`config.mk`:
```
export PLATFORM = asap7
export DESIGN_NAME = sbit_tap_loader_flat
export DESIGN_NICKNAME = d
export VERILOG_FILES = /design/src/rtl/sbit_tap_loader_pkg.sv /design/src/rtl/sbit_tap_loader_if.sv /design/src/rtl/tap_table_ram.sv /design/src/rtl/sbit_tap_loader.sv /design/src/flat_wrapper.sv
export SDC_FILE = /design/constraint.sdc
export NUM_CORES = 2
export LEC_CHECK = 0
export BUFFER_PORTS_ARGS = -buffer_cell BUFx2_ASAP7_75t_R
export CORE_ASPECT_RATIO = 0.9
export CORE_MARGIN = 1
export CORE_UTILIZATION = 55
export CORNER = WC
export CTS_CLUSTER_DIAMETER = 20
export DETAILED_ROUTE_END_ITERATION = 7
export PLACE_DENSITY = 0.76
export SLEW_MARGIN = 20
export SYNTH_ARGS = -nofsm -noshare
export SYNTH_HDL_FRONTEND = slang
export SYNTH_SLANG_ARGS = --single-unit
```
`constraint.sdc`:
```
# times in ps, capacitances in fF
create_clock -name clock -period 1230 [get_ports clock]
set_input_delay 246 -clock clock [delete_from_list [all_inputs] [get_ports clock]]
set_output_delay 246 -clock clock [all_outputs]
set_load 1 [all_outputs]
```
`src/rtl/sbit_tap_loader_pkg.sv`:
```
// Shared constants and FSM encoding for the s-bit IDELAY tap loader.
package sbit_tap_loader_pkg;
    localparam int NCH_DEFAULT = 192;
    localparam int TAP_W       = 5;
    localparam int ADDR_W      = 8;

    typedef enum logic [2:0] {
        ST_IDLE,
        ST_WAIT_RDY,
        ST_READ,
        ST_STROBE,
        ST_SETTLE,
        ST_DONE
    } state_t;
endpackage

```
`src/rtl/sbit_tap_loader_if.sv`:
```
// Tap-table configuration bus: write port, readback port and write-refusal flag.
interface sbit_tap_loader_if;
    import sbit_tap_loader_pkg::*;

    logic              tap_wr_en;
    logic [ADDR_W-1:0] tap_wr_addr;
    logic [TAP_W-1:0]  tap_wr_data;
    logic [ADDR_W-1:0] tap_rd_addr;
    logic [TAP_W-1:0]  tap_rd_data;
    logic              wr_reject;

    modport master (
        output tap_wr_en, tap_wr_addr, tap_wr_data, tap_rd_addr,
        input  tap_rd_data, wr_reject
    );

    modport slave (
        input  tap_wr_en, tap_wr_addr, tap_wr_data, tap_rd_addr,
        output tap_rd_data, wr_reject
    );
endinterface

```
`src/rtl/tap_table_ram.sv`:
```
// NCH x TAP_W tap table: one write port, registered sequencer and readback read ports.
module tap_table_ram
    import sbit_tap_loader_pkg::*;
#(
    parameter int NCH = NCH_DEFAULT
) (
    input  logic              clock,
    input  logic              reset,
    input  logic              wr_en,
    input  logic [ADDR_W-1:0] wr_addr,
    input  logic [TAP_W-1:0]  wr_data,
    input  logic [ADDR_W-1:0] seq_addr,
    output logic [TAP_W-1:0]  seq_data,
    input  logic [ADDR_W-1:0] rb_addr,
    output logic [TAP_W-1:0]  rb_data
);
    localparam logic [ADDR_W-1:0] NCH_A = ADDR_W'(NCH);

    logic [TAP_W-1:0] mem [NCH];

    // Out-of-range addresses read as zero; writes arrive pre-qualified.
    always_ff @(posedge clock) begin
        if (reset) begin
            for (int i = 0; i < NCH; i++) mem[i] <= '0;
            seq_data <= '0;
            rb_data  <= '0;
        end else begin
            if (wr_en && wr_addr < NCH_A) mem[wr_addr] <= wr_data;
            seq_data <= (seq_addr < NCH_A) ? mem[seq_addr] : '0;
            rb_data  <= (rb_addr  < NCH_A) ? mem[rb_addr]  : '0;
        end
    end
endmodule

```
`src/rtl/sbit_tap_loader.sv`:
```
// Sequences per-channel IDELAY tap loads from the tap table while holding the
// frame aligners in reset.
//
//   state    | meaning
//   IDLE     | table writable, waiting for start / auto start
//   WAIT_RDY | waiting for idelay_ready, bounded by RDY_TIMEOUT
//   READ     | table[ch] registered onto cntvalue
//   STROBE   | ld[ch] high for one cycle
//   SETTLE   | aligners held in reset after the last load
//   DONE     | one-cycle done pulse
module sbit_tap_loader
    import sbit_tap_loader_pkg::*;
#(
    parameter int NCH           = NCH_DEFAULT,
    parameter int SETTLE_CYCLES = 16,
    parameter int RDY_TIMEOUT   = 1024,
    parameter int AUTO_START    = 1
) (
    input  logic                 clock,
    input  logic                 reset,
    input  logic                 idelay_ready,
    input  logic                 start,
    sbit_tap_loader_if.slave     tap_bus,
    output logic [TAP_W-1:0]     cntvalue,
    output logic [NCH-1:0]       ld,
    output logic                 aligner_reset,
    output logic                 busy,
    output logic                 done,
    output logic                 rdy_timeout
);
    localparam int                TW      = 16;
    localparam logic [ADDR_W-1:0] LAST_CH = ADDR_W'(NCH - 1);
    localparam logic [ADDR_W-1:0] NCH_A   = ADDR_W'(NCH);

    state_t            state;
    logic [ADDR_W-1:0] ch;
    logic [TW-1:0]     timer;
    logic              auto_pend;
    logic [NCH-1:0]    ld_q;
    logic              wr_ok;
    logic [ADDR_W-1:0] seq_addr;
    logic [TAP_W-1:0]  seq_data;

    assign wr_ok = tap_bus.tap_wr_en && (state == ST_IDLE) && (tap_bus.tap_wr_addr < NCH_A);

    // Pre-fetch the next channel during STROBE so READ has its value ready.
    assign seq_addr = (state == ST_STROBE) ? ch + 1'b1 : ch;

    // A falling ready must kill the strobe in the same cycle it falls.
    assign ld = idelay_ready ? ld_q : '0;

    tap_table_ram #(.NCH(NCH)) u_table (
        .clock    (clock),
        .reset    (reset),
        .wr_en    (wr_ok),
        .wr_addr  (tap_bus.tap_wr_addr),
        .wr_data  (tap_bus.tap_wr_data),
        .seq_addr (seq_addr),
        .seq_data (seq_data),
        .rb_addr  (tap_bus.tap_rd_addr),
        .rb_data  (tap_bus.tap_rd_data)
    );

    always_ff @(posedge clock) begin
        if (reset) begin
            state             <= ST_IDLE;
            ch                <= '0;
            timer             <= '0;
            auto_pend         <= (AUTO_START != 0);
            cntvalue          <= '0;
            ld_q              <= '0;
            aligner_reset     <= 1'b1;
            busy              <= 1'b0;
            done              <= 1'b0;
            rdy_timeout       <= 1'b0;
            tap_bus.wr_reject <= 1'b0;
        end else begin
            done              <= 1'b0;
            ld_q              <= '0;
            tap_bus.wr_reject <= tap_bus.tap_wr_en && !wr_ok;
            case (state)
                ST_IDLE: begin
                    auto_pend     <= 1'b0;
                    aligner_reset <= 1'b0;
                    busy          <= 1'b0;
                    if (start || auto_pend) begin
                        if (start) rdy_timeout <= 1'b0;
                        state         <= ST_WAIT_RDY;
                        ch            <= '0;
                        timer         <= TW'(RDY_TIMEOUT - 1);
                        aligner_reset <= 1'b1;
                        busy          <= 1'b1;
                    end
                end
                ST_WAIT_RDY: begin
                    if (idelay_ready) begin
                        state <= ST_READ;
                    end else if (timer == '0) begin
                        rdy_timeout   <= 1'b1;
                        state         <= ST_IDLE;
                        busy          <= 1'b0;
                        aligner_reset <= 1'b0;
                    end else begin
                        timer <= timer - 1'b1;
                    end
                end
                ST_READ: begin
                    state    <= ST_STROBE;
                    cntvalue <= seq_data;
                    ld_q[ch] <= 1'b1;
                end
                ST_STROBE: begin
                    if (ch == LAST_CH) begin
                        state <= ST_SETTLE;
                        // Loaded one above SETTLE_CYCLES: done lands 2*NCH+SETTLE_CYCLES+3 after start.
                        timer <= TW'(SETTLE_CYCLES + 1);
                    end else begin
                        ch    <= ch + 1'b1;
                        state <= ST_READ;
                    end
                end
                ST_SETTLE: begin
                    if (timer == '0) begin
                        state         <= ST_DONE;
                        done          <= 1'b1;
                        aligner_reset <= 1'b0;
                    end else begin
                        timer <= timer - 1'b1;
                    end
                end
                ST_DONE: begin
                    state <= ST_IDLE;
                    busy  <= 1'b0;
                end
                default: state <= ST_IDLE;
            endcase

            if (!idelay_ready && (state == ST_READ || state == ST_STROBE || state == ST_SETTLE)) begin
                state         <= ST_WAIT_RDY;
                ch            <= '0;
                ld_q          <= '0;
                timer         <= TW'(RDY_TIMEOUT - 1);
                done          <= 1'b0;
                aligner_reset <= 1'b1;
            end
        end
    end
endmodule

```
`src/flat_wrapper.sv`:
```
// flat-port wrapper written by rule: the top's interface ports become plain ports
module sbit_tap_loader_flat import sbit_tap_loader_pkg::*;
#(
    parameter int NCH           = NCH_DEFAULT,
    parameter int SETTLE_CYCLES = 16,
    parameter int RDY_TIMEOUT   = 1024,
    parameter int AUTO_START    = 1
)
  (clock, reset, idelay_ready, start, cntvalue, ld, aligner_reset, busy, done, rdy_timeout, tap_bus_tap_wr_en, tap_bus_tap_wr_addr, tap_bus_tap_wr_data, tap_bus_tap_rd_addr, tap_bus_tap_rd_data, tap_bus_wr_reject);
  sbit_tap_loader_if tap_bus_i ();
  input  logic clock;
  input  logic reset;
  input  logic idelay_ready;
  input  logic start;
  output logic [TAP_W-1:0] cntvalue;
  output logic [NCH-1:0] ld;
  output logic aligner_reset;
  output logic busy;
  output logic done;
  output logic rdy_timeout;
  input wire logic [$bits(tap_bus_i.tap_wr_en)-1:0] tap_bus_tap_wr_en;
  input wire logic [$bits(tap_bus_i.tap_wr_addr)-1:0] tap_bus_tap_wr_addr;
  input wire logic [$bits(tap_bus_i.tap_wr_data)-1:0] tap_bus_tap_wr_data;
  input wire logic [$bits(tap_bus_i.tap_rd_addr)-1:0] tap_bus_tap_rd_addr;
  output wire logic [$bits(tap_bus_i.tap_rd_data)-1:0] tap_bus_tap_rd_data;
  output wire logic [$bits(tap_bus_i.wr_reject)-1:0] tap_bus_wr_reject;
  assign tap_bus_i.tap_wr_en = tap_bus_tap_wr_en;
  assign tap_bus_i.tap_wr_addr = tap_bus_tap_wr_addr;
  assign tap_bus_i.tap_wr_data = tap_bus_tap_wr_data;
  assign tap_bus_i.tap_rd_addr = tap_bus_tap_rd_addr;
  assign tap_bus_tap_rd_data = tap_bus_i.tap_rd_data;
  assign tap_bus_wr_reject = tap_bus_i.wr_reject;
  sbit_tap_loader #(.NCH(NCH), .SETTLE_CYCLES(SETTLE_CYCLES), .RDY_TIMEOUT(RDY_TIMEOUT), .AUTO_START(AUTO_START)) u_core (.clock(clock), .reset(reset), .idelay_ready(idelay_ready), .start(start), .tap_bus(tap_bus_i), .cntvalue(cntvalue), .ld(ld), .aligner_reset(aligner_reset), .busy(busy), .done(done), .rdy_timeout(rdy_timeout));
endmodule
```
==> summary.txt <==
Footprint of the multi-input gates = 582 sq um
Min cycle time layout = 988 ps
VDD IR-drop max = 1250 uV
M2 WL = 9680 um
Nature of the critical path endpoint = register
Total Routing Usage GR = 18.1%
Fin Clk Skew = 16.5 ps
# hold bufs at CTS = 0
Setup CP Type = register to register
Reg clk slew, reported paths = 22 ps
Share of layout cells above drive strength 1 = 30.2%
Final number of hold-violating endpoints = 0
Sequential area share after synthesis = 33.9%
Final net count = 8278
Final WL = 32700 um
Final period util = 80.4%
Final std cells w/o fill = 8681
H-tree Lvls = 3
Antenna cells = 0
Crit-path max FO = 80
Delay of the slowest critical-path stage = 180 ps
IO Pins = 233
M3 wire len = 14900 um
Fmax = 1010 MHz
Post-synthesis cell count = 8633
Post-DP HPWL = 20800 um
Pre-antenna DRT Iters = 5
Setup TNS = 0 ps
CTS sink cnt = 1200
Total CTS buffers = 69
Core area = 1860 sq um
Post-cts sizing count = 0
Worst-Skew Late Latency = 143 ps
Ys async rst share = 0%
Starting Density = 55.5%
Slew headroom = 11.8%
Yosys top cell area share = 33.9%
DR WL/cell = 3.77 um
Max-cap viol count = 0
CP dominant cell by count = AO32x1
GPL Wtd Cong = 0.645
Clock root cell = BUFx16f
CTS max path bufs = 3
Status = complete, no violations
Register area = 350 sq um
DRT iter0 DRCs = 2953
Setup bufs post-CTS = 0
CTS tree = done
Unrepaired setup endpoints after global routing = no
Fin worst setup slack = 242 ps
First-pass GRT wire length = 45700 um
Yosys warnings = 3
Yosys reg bits = 1200
CP Cell Sequence = BUFx3 > OR5x1 > OAI21x1 > BUFx6f > AO221x1 > AO32x1 > AOI221x1 > OR3x1 > OA211x2 > NAND3x1 > AO32x1
Vias per cell = 9.92
Least-Margin Pin Slew = 282 ps
Leading area contributor after synthesis = DFFHQNx1
Die footprint = 2050 sq um
Pre-CTS setup slack = 240 ps
M4 WL = 6680 um
Via Count = 86200
Num rows = 151
Post-DRT Antenna Nets = 0
Mapped Area = 1030 sq um
Die H = 43.1 um
Most area-consuming cells after synthesis = DFFHQNx1, AO21x1, OA21x2
Cell Pwr Density = 1940 nW/um^2
CP Launch Type = register
Leakage = 15.2 uW
Hold Crit Class = register to register
Pwr Total = 2040 uW
Netlist cell types = 47
GRT overflow = 0
Slowest stage cell, crit path = DFFHQNx3
Placed insts = 8545
Req. time, crit path = 1341 ps
Total nets after synthesis = 8659
Area grow syn2layout = 2.34%
Die width = 47.7 um
Vias in the first global route = 71100
IO Port Bufs = 232
Largest net degree at the start of global routing = 106
Final setup fails = 0
FILL cells = 9212
Drc violations = 0
Slew Limit Fails = 0
Arrival @ worst endpoint = 1099 ps
Syn avg cell area = 0.119 sq um
Commonest register cell after synthesis = DFFHQNx1
[cells by family after synthesis]
kind of cell,share of synthesized area (%)
compound gates,37.1
buf+inv,9.63
simple gates,19.1
flops,33.9
xor+xnor,0.249
[metrics by stage]
stage | cell area (sq um) | hold WS (ps) | util [%]
after CTS | 1050 | 103 | 56.6
final | 1060 | 103 | 56.8
after global placement | 1010 | 101 | 54.4
after global routing | 1060 | 106 | 56.8
after floorplan | 1030 | 94.5 | -
after detailed placement | 1010 | 102 | 54.5
[cell usage after synthesis, drive strengths merged (70+ instances only)]
cell,count
OR3,495
AO221,201
AO21,1097
BUF,881
OA211,489
DFFHQN,1200
OR2,70
AND3,335
NAND2,534
OAI21,485
NOR2,221
OA21,788
INV,766
AO32,267
AND2,490
[critical path: cells and delay by family, from the launching register on]
kind            cells  cell delay (ps)
simple gates        3              219
buf+inv             2              209
compound gates      6              303
flops               1              180
[final timing paths]
| kind | from | to | slack [ps] | cells after the start |
|---|---|---|---|---|
| setup / recovery | u_core.ch[0] | u_core.u_table.seq_data[3] | 242 | 11 |
| hold / removal | u_core.u_table.mem[28][2] | u_core.u_table.mem[28][2] | 103 | 2 |
| setup reg to reg | u_core.ch[0] | u_core.u_table.seq_data[3] | 242 | 11 |
| hold reg to reg | u_core.u_table.mem[28][2] | u_core.u_table.mem[28][2] | 103 | 2 |
[registers in the layout, summed over array words and instances, names as in the netlist]
signal,count
u_core.state,3
u_core.auto_pend,1
u_core.cntvalue,5
u_core.u_table.seq_data,5
u_core.busy,1
u_core.ld_q,192
u_core.aligner_reset,1
u_core.done,1
u_core.ch,8
u_core.u_table.mem,960
u_core.u_table.rb_data,5
u_core.rdy_timeout,1
u_core.timer,16
u_core.tap_bus.wr_reject,1
[cell type report]
| class | instances | area share [%] |
|---|---|---|
| clock inverters | 21 | 0.446 |
| repair buffers | 429 | 3.74 |
| multi-input cells | 5786 | 55.2 |
| flip-flops and latches | 1200 | 33.2 |
| inverters | 766 | 3.21 |
| clock buffers | 101 | 3.24 |
| well taps | 378 | 1.04 |
[layer usage]
layer / track usage (%) / vias up / part of all wire (%)
M7: 0 / - / 0
M6: 0.0689 / 0 / 0.24
M5: 4.61 / 69 / 4.3
M4: 9.23 / 1151 / 20
M3: 34.9 / 9613 / 45
M2: 40.3 / 45600 / 30
M1: - / 29700 / -
[placed cells by master (no fill, tap or decap), drive strengths merged]
master   count
DFFHQN    1200
AO21      1097
OA21       788
INV        779
NAND2      534
BUF        530
OR3        495
AND2       490
OA211      489
OAI21      485
AND3       335
AO32       267
NOR2       221
AO221      201
OR2         70
AO22        62
OA22        42
OR4         35
AND4        26
OAI22       25
AOI22       23
AOI21       21
XNOR2       15
NAND3       11
OA222       10
AOI211       8
CKINVDC      8
AOI221       7
OA31         6
AO33         5
OA33         4
AND5         4
OR5          3
AO211        3
NOR3         1
AO31         1
XOR2         1
AO222        1
[power breakdown]
part	internal, uW	switching, uW	leakage (uW)	total, uW
Clock	498	352	0.813	851
Combinational	101	155	11.3	267
Sequential	917	5.11	3.01	925
Total	1520	512	15.2	2040
Note: power is estimated with default switching activity, not from simulation.
